Note: the PDK is modified. The flow below ran on ASAP7 with modified .lib files, in which the cells' delays, pin capacitances and power were randomly rescaled. The results are therefore not those of the original ASAP7. The other PDK files (.lef, .gds, wire RC) are unchanged.

`config.mk`:
```
export PLATFORM = asap7
export DESIGN_NAME = lbp_engine_p
export DESIGN_NICKNAME = d
export VERILOG_FILES = /design/src/rtl/lbp_engine_p.sv
export SDC_FILE = /design/constraint.sdc
export NUM_CORES = 1
export LEC_CHECK = 0
export BUFFER_PORTS_ARGS = -buffer_cell BUFx2_ASAP7_75t_R
export CORE_MARGIN = 0.75
export CORE_UTILIZATION = 40
export CORNER = TC
export CTS_CLUSTER_DIAMETER = 5
export DETAILED_ROUTE_END_ITERATION = 12
export GPL_ROUTABILITY_DRIVEN = 0
export SETUP_SLACK_MARGIN = 5.0
export SLEW_MARGIN = 5
export SYNTH_ARGS = -nofsm -noshare
export SYNTH_HDL_FRONTEND = slang
export SYNTH_SLANG_ARGS = --single-unit
export TC_NLDM_LIB_FILES = /design/modified/asap7sc7p5t_AO_RVT_TT_nldm_211120.lib /design/modified/asap7sc7p5t_INVBUF_RVT_TT_nldm_220122.lib /design/modified/asap7sc7p5t_OA_RVT_TT_nldm_211120.lib /design/modified/asap7sc7p5t_SIMPLE_RVT_TT_nldm_211120.lib /design/modified/asap7sc7p5t_SEQ_RVT_TT_nldm_220123.lib
export TNS_END_PERCENT = 100
```
`constraint.sdc`:
```
# times in ps, capacitances in fF
create_clock -name clk -period 966 [get_ports clk]
set_input_delay 241.5 -clock clk [delete_from_list [all_inputs] [get_ports clk]]
set_output_delay 241.5 -clock clk [all_outputs]
set_load 3 [all_outputs]
```
`src/rtl/lbp_engine_p.sv`:
```
// Local-binary-pattern engine: streams a gray frame in raster order, keeps a 3x3
// window in a 2-line shift buffer and writes one LBP code per output address.
module lbp_engine_p #(
    parameter int IMG_W       = 8,
    parameter int IMG_H       = 8,
    parameter int PIX_W       = 8,
    parameter int AW          = 6,
    parameter int BORDER_MODE = 0
) (
    input  logic             clk,
    input  logic             reset,
    input  logic             start,
    input  logic [PIX_W-1:0] thr,
    output logic             gray_req,
    output logic [AW-1:0]    gray_addr,
    input  logic [PIX_W-1:0] gray_data,
    output logic [AW-1:0]    lbp_addr,
    output logic [7:0]       lbp_data,
    output logic             lbp_write,
    output logic             busy,
    output logic             finish
);

    localparam int          NPIX = IMG_W * IMG_H;
    localparam int          CW   = AW + 2;
    localparam int unsigned SRL  = 2 * IMG_W + 3;

    localparam logic [CW-1:0] COL_MAX  = CW'(IMG_W - 1);
    localparam logic [CW-1:0] ROW_MAX  = CW'(IMG_H - 1);
    localparam logic [CW-1:0] LAST_WR  = (BORDER_MODE != 0) ? CW'(NPIX - 1) : CW'(NPIX - IMG_W - 2);
    localparam logic [CW-1:0] FIRST_WR = (BORDER_MODE != 0) ? '0 : CW'(IMG_W + 1);
    localparam logic [CW-1:0] FIRST_RC = (BORDER_MODE != 0) ? '0 : CW'(1);
    localparam logic [CW-1:0] WIN_LAG  = CW'(IMG_W + 1);

    typedef enum logic [2:0] {
        S_IDLE,
        S_READ,
        S_WSET,
        S_WPUL,
        S_DONE
    } state_t;

    state_t            r_state;
    state_t            w_nxt;
    logic [PIX_W-1:0]  r_thr;
    logic [CW-1:0]     r_ncap;
    logic [CW-1:0]     r_wptr;
    logic [CW-1:0]     r_wrow;
    logic [CW-1:0]     r_wcol;
    logic [AW-1:0]     r_lbp_addr;
    logic [7:0]        r_lbp_data;
    logic [PIX_W-1:0]  r_sr [SRL];

    logic              w_cap;
    logic              w_accept;
    logic [CW-1:0]     w_ncap;
    logic [CW-1:0]     w_wptr;
    logic [CW-1:0]     w_wrow;
    logic [CW-1:0]     w_wcol;
    logic              w_border;
    logic              w_rdy;
    logic [7:0]        w_code;
    logic [PIX_W-1:0]  w_sr [SRL];
    logic [PIX_W-1:0]  w_nb [8];
    logic [PIX_W:0]    w_ref;

    // Window taps: w_sr[0] is the newest pixel, the center sits IMG_W+1 behind it.
    always_comb begin
        w_cap    = (r_state == S_READ);
        w_accept = start && ((r_state == S_IDLE) || (r_state == S_DONE));
        w_ncap   = w_cap ? r_ncap + CW'(1) : r_ncap;
        w_sr[0]  = w_cap ? gray_data : r_sr[0];
        for (int unsigned i = 1; i < SRL; i++) begin
            w_sr[i] = w_cap ? r_sr[i-1] : r_sr[i];
        end
        w_nb[0] = w_sr[2*IMG_W+2];
        w_nb[1] = w_sr[2*IMG_W+1];
        w_nb[2] = w_sr[2*IMG_W];
        w_nb[3] = w_sr[IMG_W+2];
        w_nb[4] = w_sr[IMG_W];
        w_nb[5] = w_sr[2];
        w_nb[6] = w_sr[1];
        w_nb[7] = w_sr[0];
        w_ref   = {1'b0, w_sr[IMG_W+1]} + {1'b0, r_thr};
    end

    // Write pointer walks every address (border mode) or only interior ones.
    always_comb begin
        w_wptr = r_wptr;
        w_wrow = r_wrow;
        w_wcol = r_wcol;
        if (r_state == S_WPUL) begin
            if (BORDER_MODE != 0) begin
                w_wptr = r_wptr + CW'(1);
                if (r_wcol == COL_MAX) begin
                    w_wcol = '0;
                    w_wrow = r_wrow + CW'(1);
                end else begin
                    w_wcol = r_wcol + CW'(1);
                end
            end else if (r_wcol == COL_MAX - CW'(1)) begin
                w_wptr = r_wptr + CW'(3);
                w_wcol = CW'(1);
                w_wrow = r_wrow + CW'(1);
            end else begin
                w_wptr = r_wptr + CW'(1);
                w_wcol = r_wcol + CW'(1);
            end
        end
        w_border = (w_wrow == '0) || (w_wrow == ROW_MAX) || (w_wcol == '0) || (w_wcol == COL_MAX);
        if (w_border) begin
            w_rdy = (BORDER_MODE != 0) && (w_wptr < w_ncap);
        end else begin
            w_rdy = (w_wptr + WIN_LAG) < w_ncap;
        end
        w_code = '0;
        if (!w_border) begin
            for (int unsigned k = 0; k < 8; k++) begin
                w_code[k] = ({1'b0, w_nb[k]} >= w_ref);
            end
        end
    end

    always_comb begin
        w_nxt = r_state;
        case (r_state)
            S_IDLE, S_DONE: if (start) w_nxt = S_READ;
            S_READ:         if (w_rdy) w_nxt = S_WSET;
            S_WSET:         w_nxt = S_WPUL;
            S_WPUL: begin
                if (r_wptr == LAST_WR) w_nxt = S_DONE;
                else if (w_rdy)        w_nxt = S_WSET;
                else                   w_nxt = S_READ;
            end
            default:        w_nxt = S_IDLE;
        endcase
    end

    always_ff @(posedge clk) begin
        if (!reset) begin
            r_state    <= S_IDLE;
            r_thr      <= '0;
            r_ncap     <= '0;
            r_wptr     <= '0;
            r_wrow     <= '0;
            r_wcol     <= '0;
            r_lbp_addr <= '0;
            r_lbp_data <= '0;
        end else begin
            r_state <= w_nxt;
            if (w_accept) begin
                r_thr  <= thr;
                r_ncap <= '0;
                r_wptr <= FIRST_WR;
                r_wrow <= FIRST_RC;
                r_wcol <= FIRST_RC;
            end else begin
                r_ncap <= w_ncap;
                r_wptr <= w_wptr;
                r_wrow <= w_wrow;
                r_wcol <= w_wcol;
            end
            if ((w_nxt == S_WSET) && (r_state != S_WSET)) begin
                r_lbp_addr <= w_wptr[AW-1:0];
                r_lbp_data <= w_code;
            end
        end
    end

    always_ff @(posedge clk) begin
        for (int unsigned i = 0; i < SRL; i++) begin
            r_sr[i] <= w_sr[i];
        end
    end

    assign gray_req  = (r_state == S_READ);
    assign gray_addr = r_ncap[AW-1:0];
    assign lbp_addr  = r_lbp_addr;
    assign lbp_data  = r_lbp_data;
    assign lbp_write = (r_state == S_WPUL);
    assign busy      = (r_state == S_READ) || (r_state == S_WSET) || (r_state == S_WPUL);
    assign finish    = (r_state == S_DONE);

endmodule
```
`asap7_excerpts/config.mk`:
```
# Excerpt of asap7/config.mk
# A value set with ?= is a default, which the design's own settings replace.
export DONT_USE_CELLS          = *x1p*_ASAP7* *xp*_ASAP7*
export DONT_USE_CELLS          += SDF* ICG*
export IO_PLACER_H             ?= M4
export IO_PLACER_V             ?= M5
export PLACE_DENSITY ?= 0.60
export MIN_ROUTING_LAYER       ?= M2
export MIN_CLK_ROUTING_LAYER   ?= M4
export MAX_ROUTING_LAYER       ?= M7
```
`asap7_excerpts/tech.lef`:
```
# Excerpt of asap7/lef/asap7_tech_1x_201209.lef
LAYER M2
  TYPE ROUTING ;
  DIRECTION HORIZONTAL ;
  WIDTH 0.018 ;
  PITCH 0.045 0.036 ;
END M2
LAYER M3
  TYPE ROUTING ;
  DIRECTION VERTICAL ;
  PITCH 0.036 ;
  WIDTH 0.018 ;
END M3
LAYER M4
  TYPE ROUTING ;
  DIRECTION HORIZONTAL ;
  PITCH 0.048 ;
  WIDTH 0.024 ;
END M4
LAYER M5
  TYPE ROUTING ;
  DIRECTION VERTICAL ;
  PITCH 0.048 ;
  WIDTH 0.024 ;
END M5
LAYER M6
  TYPE ROUTING ;
  DIRECTION HORIZONTAL ;
  PITCH 0.064 ;
  WIDTH 0.032 ;
END M6
LAYER M7
  TYPE ROUTING ;
  DIRECTION VERTICAL ;
  PITCH 0.064 ;
  WIDTH 0.032 ;
  TYPE ROUTING ;
  DIRECTION VERTICAL ;
END M7
# Excerpt of asap7/lef/asap7sc7p5t_28_R_1x_220121a.lef
SITE asap7sc7p5t
  CLASS CORE ;
  SIZE 0.054 BY 0.270 ;
END asap7sc7p5t
```
`asap7_excerpts/setRC.tcl`:
```
# Excerpt of asap7/setRC.tcl
# kohm/um and fF/um, for estimates until the routed wires are extracted.
set_layer_rc -layer M2 -resistance 4.62311E-02 -capacitance 1.84542E-01
set_layer_rc -layer M3 -resistance 3.63251E-02 -capacitance 1.53955E-01
set_layer_rc -layer M4 -resistance 2.03083E-02 -capacitance 1.89434E-01
set_layer_rc -layer M5 -resistance 1.93005E-02 -capacitance 1.71593E-01
set_layer_rc -layer M6 -resistance 1.18619E-02 -capacitance 1.76146E-01
set_layer_rc -layer M7 -resistance 1.25311E-02 -capacitance 1.47030E-01
set_wire_rc -signal -resistance 3.23151E-02 -capacitance 1.73323E-01
set_wire_rc -clock -resistance 5.13971E-02 -capacitance 1.44549E-01
```
`asap7_excerpts/modified/cells.lib`:
```
/* modified .lib (not the original values) */
/* Excerpt of the modified library that the flow read. It holds, for a selection of cell families,
   the type with the most instances after synthesis. Some cells of the worst setup path after
   synthesis are included. Delay tables are given for some arcs of that path, cut to the rows and
   columns near its slews and loads. Where several tables fit an arc's edges, the slowest sets its
   delay; tables that set no delay on this path are left out. Further tables are examples, with
   their first few index points only. Units and nominal conditions, the same in each file, are given
   once. Everything else is left out. */
/* /design/modified/asap7sc7p5t_AO_RVT_TT_nldm_211120.lib (modified) */
library (asap7sc7p5t_AO_RVT_TT_nldm_211120) {
  delay_model : table_lookup;
  capacitive_load_unit (1,ff);
  leakage_power_unit : "1pW";
  time_unit : "1ps";
  voltage_unit : "1V";
  nom_voltage : 0.7;
  lu_table_template (delay_template_7x7_x1) {
    variable_1 : input_net_transition;
    variable_2 : total_output_net_capacitance;
  }
  power_lut_template (power_template_7x7_x1) {
    variable_1 : input_transition_time;
    variable_2 : total_output_net_capacitance;
  }
  cell (AO21x1_ASAP7_75t_R) {
    area : 0.08748;
    pin (Y) {
      direction : output;
      function : "(A1 * A2) + (B)";
      max_capacitance : 46.08;
      timing () {
        related_pin : "A2";
        timing_sense : positive_unate;
        timing_type : combinational;
        cell_fall (delay_template_7x7_x1) {
          index_1 ("10, 20");
          index_2 ("0.72, 1.44, 2.88, 5.76");
          values ( \
            "20.1177, 23.1076, 28.1823, 37.7386", \
            "23.1052, 26.0869, 31.2522, 40.8249" \
          );
        }
      }
    }
    pin (A1) {
      direction : input;
      capacitance : 0.572706;
    }
    pin (A2) {
      direction : input;
      capacitance : 0.587121;
    }
    pin (B) {
      direction : input;
      capacitance : 0.587859;
    }
  }
  cell (AOI21x1_ASAP7_75t_R) {
    area : 0.11664;
    leakage_power () {
      value : 204.404;
    }
    pin (Y) {
      direction : output;
      function : "(!A1 * !B) + (!A2 * !B)";
      max_capacitance : 23.04;
      internal_power () {
        related_pin : "B";
        when : "(!A1 * !A2)";
        rise_power (power_template_7x7_x1) {
          index_1 ("5, 10");
          index_2 ("0.36, 0.72");
          values ( \
            "0.34751, 0.352917", \
            "0.339639, 0.346365" \
          );
        }
      }
    }
    pin (A1) {
      direction : input;
      capacitance : 1.1459;
    }
    pin (A2) {
      direction : input;
      capacitance : 0.992188;
    }
    pin (B) {
      direction : input;
      capacitance : 1.1684;
    }
  }
}
/* /design/modified/asap7sc7p5t_INVBUF_RVT_TT_nldm_220122.lib (modified) */
library (asap7sc7p5t_INVBUF_RVT_TT_nldm_211120) {
  lu_table_template (delay_template_7x7_x1) {
    variable_1 : input_net_transition;
    variable_2 : total_output_net_capacitance;
  }
  cell (BUFx2_ASAP7_75t_R) {
    area : 0.0729;
    leakage_power () {
      value : 201.91;
    }
    pin (Y) {
      direction : output;
      function : "A";
      max_capacitance : 92.16;
      timing () {
        related_pin : "A";
        timing_sense : positive_unate;
        timing_type : combinational;
        cell_fall (delay_template_7x7_x1) {
          index_1 ("5, 10, 20, 40, 80");
          index_2 ("2.88, 5.76, 11.52, 23.04");
          values ( \
            "15.9231, 19.8176, 26.9794, 40.9173", \
            "17.1863, 21.0812, 28.2434, 42.2069", \
            "19.8461, 23.6915, 30.9292, 44.8857", \
            "24.732, 28.6422, 35.8333, 49.7278", \
            "31.4831, 35.5946, 42.8633, 56.8782" \
          );
        }
      }
    }
    pin (A) {
      direction : input;
      capacitance : 0.566336;
    }
  }
  cell (INVx1_ASAP7_75t_R) {
    area : 0.04374;
    leakage_power () {
      value : 117.154;
    }
    pin (Y) {
      direction : output;
      function : "!A";
      max_capacitance : 46.08;
      timing () {
        related_pin : "A";
        timing_sense : negative_unate;
        timing_type : combinational;
        cell_fall (delay_template_7x7_x1) {
          index_1 ("20, 40");
          index_2 ("0.72, 1.44, 2.88");
          values ( \
            "8.18594, 10.8332, 14.9054", \
            "10.7479, 14.4363, 19.9124" \
          );
        }
      }
    }
    pin (A) {
      direction : input;
      capacitance : 0.533138;
    }
  }
}
/* /design/modified/asap7sc7p5t_OA_RVT_TT_nldm_211120.lib (modified) */
library (asap7sc7p5t_OA_RVT_TT_nldm_211120) {
  lu_table_template (delay_template_7x7_x1) {
    variable_1 : input_net_transition;
    variable_2 : total_output_net_capacitance;
  }
  cell (OA211x2_ASAP7_75t_R) {
    area : 0.11664;
    leakage_power () {
      value : 448.402;
    }
    pin (Y) {
      direction : output;
      function : "(A1 * B * C) + (A2 * B * C)";
      max_capacitance : 92.16;
    }
    pin (A1) {
      direction : input;
      capacitance : 0.541782;
    }
    pin (A2) {
      direction : input;
      capacitance : 0.573768;
    }
    pin (B) {
      direction : input;
      capacitance : 0.437131;
    }
    pin (C) {
      direction : input;
      capacitance : 0.448944;
    }
  }
  cell (OAI22x1_ASAP7_75t_R) {
    area : 0.1458;
    pin (Y) {
      direction : output;
      function : "(!A1 * !A2) + (!B1 * !B2)";
      max_capacitance : 46.08;
      timing () {
        related_pin : "B1";
        timing_sense : negative_unate;
        timing_type : combinational;
        when : "(A1 * A2 * !B2)";
        cell_rise (delay_template_7x7_x1) {
          index_1 ("5, 10, 20");
          index_2 ("0.72, 1.44, 2.88");
          values ( \
            "13.9827, 17.2465, 23.7151", \
            "15.5222, 18.7946, 25.2968", \
            "18.4823, 21.8303, 28.3695" \
          );
        }
      }
    }
    pin (A1) {
      direction : input;
      capacitance : 1.188;
    }
    pin (A2) {
      direction : input;
      capacitance : 1.3411;
    }
    pin (B1) {
      direction : input;
      capacitance : 1.08641;
    }
    pin (B2) {
      direction : input;
      capacitance : 1.24519;
    }
  }
}
/* /design/modified/asap7sc7p5t_SIMPLE_RVT_TT_nldm_211120.lib (modified) */
library (asap7sc7p5t_SIMPLE_RVT_TT_nldm_211120) {
  lu_table_template (delay_template_7x7_x1) {
    variable_1 : input_net_transition;
    variable_2 : total_output_net_capacitance;
  }
  power_lut_template (power_template_7x7_x1) {
    variable_1 : input_transition_time;
    variable_2 : total_output_net_capacitance;
  }
  cell (AND2x2_ASAP7_75t_R) {
    area : 0.08748;
    leakage_power () {
      value : 248.645;
    }
    pin (Y) {
      direction : output;
      function : "(A * B)";
      max_capacitance : 92.16;
      timing () {
        related_pin : "A";
        timing_sense : positive_unate;
        timing_type : combinational;
        cell_rise (delay_template_7x7_x1) {
          index_1 ("5, 10, 20");
          index_2 ("1.44, 2.88, 5.76");
          values ( \
            "21.78, 25.7962, 32.774", \
            "23.1376, 27.1417, 34.1464", \
            "25.7251, 29.7224, 36.7091" \
          );
        }
      }
      internal_power () {
        related_pin : "B";
        rise_power (power_template_7x7_x1) {
          index_1 ("5, 10");
          index_2 ("1.44, 2.88, 5.76");
          values ( \
            "0.129572, 0.135438, 0.141444", \
            "0.127069, 0.132871, 0.139015" \
          );
        }
      }
    }
    pin (A) {
      direction : input;
      capacitance : 0.381828;
    }
    pin (B) {
      direction : input;
      capacitance : 0.415794;
    }
  }
  cell (FAx1_ASAP7_75t_R) {
    area : 0.20412;
    pin (CON) {
      direction : output;
      function : "(!A * !B) + (!A * !CI) + (!B * !CI)";
      max_capacitance : 46.08;
      timing () {
        related_pin : "B";
        timing_sense : negative_unate;
        timing_type : combinational;
        when : "(!A * CI)";
        cell_rise (delay_template_7x7_x1) {
          index_1 ("10, 20");
          index_2 ("0.72, 1.44, 2.88");
          values ( \
            "25.1168, 31.7654, 44.785", \
            "28.6952, 35.4063, 48.4336" \
          );
        }
      }
    }
    pin (SN) {
      direction : output;
      function : "(A * B * !CI) + (A * !B * CI) + (!A * B * CI) + (!A * !B * !CI)";
      max_capacitance : 46.08;
    }
    pin (A) {
      direction : input;
      capacitance : 1.53465;
    }
    pin (B) {
      direction : input;
      capacitance : 1.67724;
    }
    pin (CI) {
      direction : input;
      capacitance : 1.25535;
    }
  }
  cell (MAJx2_ASAP7_75t_R) {
    area : 0.13122;
    leakage_power () {
      value : 367.719;
    }
    pin (Y) {
      direction : output;
      function : "(A * B) + (A * C) + (B * C)";
      max_capacitance : 92.16;
    }
    pin (A) {
      direction : input;
      capacitance : 0.501999;
    }
    pin (B) {
      direction : input;
      capacitance : 0.947276;
    }
    pin (C) {
      direction : input;
      capacitance : 0.805568;
    }
  }
  cell (NAND2x1_ASAP7_75t_R) {
    area : 0.08748;
    leakage_power () {
      value : 195.244;
    }
    pin (Y) {
      direction : output;
      function : "(!A) + (!B)";
      max_capacitance : 46.08;
      timing () {
        related_pin : "A";
        timing_sense : negative_unate;
        timing_type : combinational;
        cell_rise (delay_template_7x7_x1) {
          index_1 ("5, 10");
          index_2 ("0.72, 1.44");
          values ( \
            "6.74512, 8.67185", \
            "7.86013, 9.8501" \
          );
        }
      }
    }
    pin (A) {
      direction : input;
      capacitance : 0.960478;
    }
    pin (B) {
      direction : input;
      capacitance : 0.960621;
    }
  }
  cell (NOR2x1_ASAP7_75t_R) {
    area : 0.08748;
    leakage_power () {
      value : 136.224;
    }
    pin (Y) {
      direction : output;
      function : "(!A * !B)";
      max_capacitance : 46.08;
      timing () {
        related_pin : "A";
        timing_sense : negative_unate;
        timing_type : combinational;
        cell_rise (delay_template_7x7_x1) {
          index_1 ("5, 10");
          index_2 ("0.72, 1.44, 2.88");
          values ( \
            "10.3507, 13.4797, 19.6439", \
            "12.0276, 15.1813, 21.3775" \
          );
        }
      }
    }
    pin (A) {
      direction : input;
      capacitance : 1.13154;
    }
    pin (B) {
      direction : input;
      capacitance : 1.14941;
    }
  }
  cell (OR2x2_ASAP7_75t_R) {
    area : 0.08748;
    leakage_power () {
      value : 354.439;
    }
    pin (Y) {
      direction : output;
      function : "(A) + (B)";
      max_capacitance : 92.16;
    }
    pin (A) {
      direction : input;
      capacitance : 0.491515;
    }
    pin (B) {
      direction : input;
      capacitance : 0.505141;
    }
  }
  cell (OR3x1_ASAP7_75t_R) {
    area : 0.08748;
    pin (Y) {
      direction : output;
      function : "(A) + (B) + (C)";
      max_capacitance : 46.08;
      timing () {
        related_pin : "C";
        timing_sense : positive_unate;
        timing_type : combinational;
        cell_fall (delay_template_7x7_x1) {
          index_1 ("20, 40");
          index_2 ("0.72, 1.44");
          values ( \
            "22.437, 25.0231", \
            "25.0923, 27.7039" \
          );
        }
      }
    }
    pin (A) {
      direction : input;
      capacitance : 0.573764;
    }
    pin (B) {
      direction : input;
      capacitance : 0.53647;
    }
    pin (C) {
      direction : input;
      capacitance : 0.536748;
    }
  }
  cell (XNOR2x2_ASAP7_75t_R) {
    area : 0.16038;
    leakage_power () {
      value : 520.381;
    }
    pin (Y) {
      direction : output;
      function : "(A * B) + (!A * !B)";
      max_capacitance : 92.16;
      timing () {
        related_pin : "A";
        timing_sense : positive_unate;
        timing_type : combinational;
        when : "B";
        cell_rise (delay_template_7x7_x1) {
          index_1 ("5, 10, 20");
          index_2 ("1.44, 2.88");
          values ( \
            "16.5346, 19.3251", \
            "17.4064, 20.1965", \
            "19.1039, 21.8848" \
          );
        }
      }
    }
    pin (A) {
      direction : input;
      capacitance : 0.87539;
    }
    pin (B) {
      direction : input;
      capacitance : 0.846313;
    }
  }
}
/* /design/modified/asap7sc7p5t_SEQ_RVT_TT_nldm_220123.lib (modified) */
library (asap7sc7p5t_SEQ_RVT_TT_nldm_220123) {
  lu_table_template (delay_template_7x7) {
    variable_1 : input_net_transition;
    variable_2 : total_output_net_capacitance;
  }
  power_lut_template (passive_power_template_7x1) {
    variable_1 : input_transition_time;
  }
  cell (DFFHQNx1_ASAP7_75t_R) {
    area : 0.2916;
    leakage_power () {
      value : 512.314;
    }
    pin (QN) {
      direction : output;
      function : "IQN";
      max_capacitance : 46.08;
      timing () {
        related_pin : "CLK";
        timing_sense : non_unate;
        timing_type : rising_edge;
        cell_rise (delay_template_7x7) {
          index_1 ("5, 10, 20");
          index_2 ("2.88, 5.76, 11.52");
          values ( \
            "48.3529, 59.132, 78.2761", \
            "49.7565, 60.5342, 79.6784", \
            "52.3961, 63.1747, 82.3187" \
          );
        }
      }
    }
    pin (CLK) {
      direction : input;
      capacitance : 0.488978;
      internal_power () {
        when : "(!D * !QN)";
        fall_power (passive_power_template_7x1) {
          index_1 ("5, 10");
          values ( \
            "0.52793, 0.524773" \
          );
        }
      }
    }
    pin (D) {
      direction : input;
      capacitance : 0.575587;
    }
    ff (IQN,IQNN) {
      clocked_on : "CLK";
      next_state : "!D";
    }
  }
}
```
# results with the modified .lib
The excerpt's cells in the synthesized netlist:

Instances and area
* DFFHQNx1: number 209, area of all instances 60.944 um2
* AND2x2: number 172, area of all instances 15.047 um2
* INVx1: number 106, area of all instances 4.636 um2
* AOI21x1: number 87, area of all instances 10.148 um2
* AO21x1: number 74, area of all instances 6.474 um2
* BUFx2: number 64, area of all instances 4.666 um2
* NOR2x1: number 33, area of all instances 2.887 um2
* NAND2x1: number 32, area of all instances 2.799 um2
* OA211x2: number 23, area of all instances 2.683 um2
* MAJx2: number 21, area of all instances 2.756 um2
* XNOR2x2: number 20, area of all instances 3.208 um2
* OR2x2: number 19, area of all instances 1.662 um2
* OR3x1: number 17, area of all instances 1.487 um2
* FAx1: number 7, area of all instances 1.429 um2
* OAI22x1: number 3, area of all instances 0.437 um2
* other types (24): number 164, area of all instances 20.966 um2
* all cells: number 1051, area of all instances 142.228 um2

Worst setup path after synthesis, arc by arc:

No wires, ideal clock.

* path kind: flip-flop to flip-flop
* launch clock arrival: 0.0 ps

Arc by arc
* DFFHQNx1: pins CLK->QN, transitions rise->rise, input slew 0.0 ps, fanout 3, load capacitance 3.39 fF, arc delay 48.9 ps, output arrival 48.9 ps
* INVx2: pins A->Y, transitions rise->fall, input slew 33.5 ps, fanout 10, load capacitance 6.46 fF, arc delay 19.0 ps, output arrival 67.9 ps
* OR3x1: pins C->Y, transitions fall->fall, input slew 22.7 ps, fanout 1, load capacitance 0.57 fF, arc delay 22.2 ps, output arrival 90.1 ps
* BUFx2: pins A->Y, transitions fall->fall, input slew 8.3 ps, fanout 10, load capacitance 5.46 fF, arc delay 20.2 ps, output arrival 110.3 ps
* BUFx2: pins A->Y, transitions fall->fall, input slew 16.8 ps, fanout 10, load capacitance 6.84 fF, arc delay 24.2 ps, output arrival 134.5 ps
* BUFx2: pins A->Y, transitions fall->fall, input slew 20.2 ps, fanout 10, load capacitance 6.41 fF, arc delay 24.5 ps, output arrival 159.1 ps
* BUFx2: pins A->Y, transitions fall->fall, input slew 19.1 ps, fanout 10, load capacitance 5.57 fF, arc delay 23.2 ps, output arrival 182.3 ps
* BUFx2: pins A->Y, transitions fall->fall, input slew 17.1 ps, fanout 10, load capacitance 6.69 fF, arc delay 24.1 ps, output arrival 206.4 ps
* BUFx2: pins A->Y, transitions fall->fall, input slew 19.8 ps, fanout 10, load capacitance 6.66 fF, arc delay 24.8 ps, output arrival 231.2 ps
* AO21x1: pins A2->Y, transitions fall->fall, input slew 19.7 ps, fanout 2, load capacitance 2.21 fF, arc delay 28.8 ps, output arrival 259.9 ps
* FAx1: pins B->CON, transitions fall->rise, input slew 19.2 ps, fanout 1, load capacitance 0.53 fF, arc delay 26.7 ps, output arrival 286.6 ps
* INVx1: pins A->Y, transitions rise->fall, input slew 37.8 ps, fanout 1, load capacitance 1.26 fF, arc delay 13.1 ps, output arrival 299.7 ps
* FAx1: pins CI->CON, transitions fall->rise, input slew 14.3 ps, fanout 1, load capacitance 0.53 fF, arc delay 22.6 ps, output arrival 322.3 ps
* INVx1: pins A->Y, transitions rise->fall, input slew 37.8 ps, fanout 1, load capacitance 1.26 fF, arc delay 13.1 ps, output arrival 335.5 ps
* FAx1: pins CI->CON, transitions fall->rise, input slew 14.3 ps, fanout 1, load capacitance 0.53 fF, arc delay 22.6 ps, output arrival 358.1 ps
* INVx1: pins A->Y, transitions rise->fall, input slew 37.8 ps, fanout 1, load capacitance 1.26 fF, arc delay 13.1 ps, output arrival 371.2 ps
* FAx1: pins CI->CON, transitions fall->rise, input slew 14.3 ps, fanout 1, load capacitance 0.53 fF, arc delay 22.6 ps, output arrival 393.8 ps
* INVx1: pins A->Y, transitions rise->fall, input slew 37.8 ps, fanout 1, load capacitance 1.26 fF, arc delay 13.1 ps, output arrival 406.9 ps
* FAx1: pins CI->SN, transitions fall->fall, input slew 14.3 ps, fanout 5, load capacitance 3.00 fF, arc delay 94.1 ps, output arrival 501.1 ps
* OA22x2: pins B2->Y, transitions fall->fall, input slew 75.0 ps, fanout 2, load capacitance 1.00 fF, arc delay 51.4 ps, output arrival 552.4 ps
* OA211x2: pins C->Y, transitions fall->fall, input slew 14.4 ps, fanout 1, load capacitance 1.09 fF, arc delay 45.0 ps, output arrival 597.5 ps
* OAI22x1: pins B1->Y, transitions fall->rise, input slew 16.5 ps, fanout 1, load capacitance 0.81 fF, arc delay 17.9 ps, output arrival 615.3 ps
* MAJx2: pins C->Y, transitions rise->rise, input slew 23.8 ps, fanout 1, load capacitance 0.41 fF, arc delay 28.5 ps, output arrival 643.9 ps
* AO32x1: pins B2->Y, transitions rise->rise, input slew 9.8 ps, fanout 1, load capacitance 0.58 fF, arc delay 22.8 ps, output arrival 666.6 ps

* arrival time: 666.6 ps
* required time: 949.4 ps
* setup slack: 282.8 ps

# results with the modified .lib
==> out/results.tsv <==
stage	metric	value	unit
synth	largest family of logic cells by synthesized area	compound AO/OA/AOI/OAI gates	
clock_network	postcts setup bufs	0	
synth	Yosys cell types	39	
routing	drt initial violations	309	
synth	top-count cell post-synth	DFFHQNx1	
setup_path	arrival time worst endpoint	821	ps
setup_path	Worst R2R End	lbp_data[5]$_SDFFE_PN0P_	
layout	P&R area growth vs syn	7.94	%
timing	setup violators final	0	
synth	Syn Nets	1077	
timing	worst-margin pin slew	365	ps
timing	skew final	5.70	ps
timing	Slew HR	-14.1	%
setup_path	R2R cell count	20	
floorplanning	Initial Util	40.5	%
placement	IO buf count	42	
layout	Register Area	60.9	sq um
setup_path	Setup crit start kind	flip-flop	
clock_network	CTS Buffer Depth	3	
hold_path	hold path start	r_sr[15][2]$_DFFE_PP_	
synth	#FFs+latches synth	209	
run_status	status	finished, violations left	
routing	DR vias	8554	
grt	Total GRT Usage	7.29	%
run_status	violated checks	slew limit	
pwr	Int Pwr	0.616	mW
layout	Final Instance Area	154	sq um
synth	syn_area_per_cell	0.135	sq um
setup_path	Setup CP Type	flip-flop to flip-flop	
routing	drt wl/cell	1.96	um
clock_network	clk sinks	209	
setup_path	Critical R2R Launch	r_state[2]$_SDFF_PN0_	
synth	post-synthesis compound-gate area fraction	23.1	%
synth	Yosys top cell area share	42.8	%
clock_network	CTS Root Cell	BUFx4	
run	Max-cap violations	0	
synth	post-synthesis sequential area ratio	42.8	%
synth	asr flop ratio synth	0	%
layout	ant diodes	0	
hold_path	Hold Path Class	flip-flop to flip-flop	
pwr	P per Cell Area	5870	nW/um^2
clock_network	post-cts sizing count	0	
grt	grt ovf	0	
synth	post-synthesis cell count	1051	
routing	drt total wl	2420	um
synth	adder-cell share of the synthesized area	2.94	%
synth	Yosys warnings	1	
synth	post-synthesis xor/xnor area fraction	3.04	%
pwr	maximum VDD drop	1680	uV
clock_network	H-tree levels	2	
routing	post-route ant nets	0	
clock_network	Hold-fix buffers, CTS	0	
placement	post-DP HPWL	1650	um
clock_network	CTS tree	built	
floorplanning	Die Width	20.4	um
synth	post-synth top area cell	DFFHQNx1	
timing	Slew Viols, Final	57	
pwr	Net Sw Frac	31.7	%
clock_network	Worst-Skew Late Latency	68	ps
floorplanning	# rows	69	
setup_path	Setup crit start	r_state[2]$_SDFF_PN0_	
timing	crit path time final	766	ps
pwr	Flop pwr share	42.3	%
clock_network	clock buffer count from CTS	35	
layout	Finished Layout Cells	1235	
floorplanning	I/O Pins	43	
clock_network	clock slew at reported path FFs	10	ps
synth	top cells by area, synth	DFFHQNx1, AND2x2, AOI21x1	
timing	worst hold slack	42.9	ps
timing	Peak Freq	1300	MHz
setup_path	CP Data Required Time	1021	ps
floorplanning	Die H	20.4	um
timing	RSZ-0062 raised after global routing	false	
timing	Final TNS setup	0	ps
grt	first-pass GRT wire length	3980	um
pwr	Net Sw Power	0.285	mW
layout	multi-input logic area	71.2	sq um
pwr	total chip power	0.901	mW
synth	Post-Syn Area	142	sq um
synth	simple-gate share of the synthesized area	21.0	%
placement	Setup Slack @ Placement	252	ps
setup_path	Critical Path Sink	lbp_data[5]$_SDFFE_PN0P_	
setup_path	maximum fanout along the worst path	107	
floorplanning	die footprint	414	sq um
grt	vias in the first global route	8195	
routing	Initial DRT Pass Iterations	4	
timing	setup ws final	200	ps
synth	Top FF cell, synth	DFFHQNx1	
timing	count of final hold-check violations	0	
layout	Final Core Density	43.7	%
layout	FILL cells	1707	
routing	drc violations	0	
pwr	Comb pwr share	31.2	%
routing	vias per std cell	6.93	
timing	crit share post-route	79.3	%
grt	largest net degree at the start of global routing	108	
floorplanning	CORE AREA	351	sq um
pwr	Clk pwr share	26.5	%
synth	Post-synth top cells	DFFHQNx1, AND2x2, INVx1	
setup_path	Worst R2R Setup Slack	200	ps
placement	Post-DP Area	145	sq um
placement	placed insts	1172	
setup_path	crit path capture type	flip-flop	
layout	Final nets	1097	
layout	layout cell share with drive strength beyond 1	38.0	%
pwr	Static Leakage	286	nW
==> per-layer routing <==
metal | global-route usage [%] | vias up | wire length [um]
M7 | 0 | - | 0
M6 | 0 | 0 | 0
M5 | 1.73 | 0 | 71
M4 | 1.96 | 82 | 127
M3 | 14.0 | 235 | 1140
M2 | 18.0 | 4676 | 1080
M1 | - | 3561 | -
==> cell usage in the layout (no fill, tap or decap), types with 21 or more instances in the layout <==
cell type,instances
NOR2x1,33
BUFx8,31
MAJx2,21
NAND2x1,32
INVx1,113
AND2x2,172
DFFHQNx1,209
AO21x1,74
BUFx2,42
OA211x2,23
AOI21x1,87
==> flip-flops by register name, summed over array words and instances (netlist names) <==
signal    cells
r_wptr        8
lbp_data      8
r_state       3
lbp_addr      6
r_sr        152
r_ncap        8
r_wrow        8
r_thr         8
r_wcol        8
==> critical path, stage by stage, from the launching register on <==
cell and delay, ps:
DFFHQNx1 95, INVx2 43, OR3x1 33, BUFx6f 23, AO21x1 65, FAx1 30, INVx1 14, FAx1 23
INVx1 13, FAx1 23, INVx1 14, FAx1 23, INVx1 14, FAx1 23, INVx1 14, FAx1 55
BUFx3 26, AO222x2 45, OAI22x1 19, MAJx2 30, AO32x1 24
==> kinds of logic (layout without fill, tap and decap cells) <==
kind of cell / after synthesis / in the layout
flops: 209 / 209
xor+xnor: 27 / 27
buf+inv: 177 / 223
simple gates: 330 / 330
compound gates: 280 / 280
fa+ha+maj: 28 / 28
==> power by group through the flow <==
stage	clock, mW	sequential (mW)	combinational, mW
6_report	0.239	0.381	0.281
5_1_grt	0.253	0.385	0.297
4_1_cts	0.243	0.382	0.283
3_5_place_dp	0	0.387	0.282
3_3_place_gp	0	0.388	0.280
2_1_floorplan	0	0.381	0.257
==> how the worst min path moves through the flow <==
stage | slack, ps | cells after the start | to
floorplan | 41 | 1 | r_sr[18][7]$_DFF_P_
global placement | 43 | 1 | r_sr[11][5]$_DFFE_PP_
detailed placement | 43 | 1 | r_sr[15][2]$_DFFE_PP_
CTS | 43 | 1 | r_sr[7][2]$_DFFE_PP_
global route | 44 | 1 | r_sr[3][6]$_DFFE_PP_
finish | 43 | 1 | r_sr[15][2]$_DFFE_PP_
==> layout make-up <==
cell class,count,share of cell area [%]
clock inverters,25,1.32
repair buffers,51,2.55
flip-flops and latches,209,39.7
clock buffers,38,4.28
well taps,138,2.62
multi-input cells,665,46.4
inverters,109,3.14
Note: power is estimated with default switching activity, not from simulation.
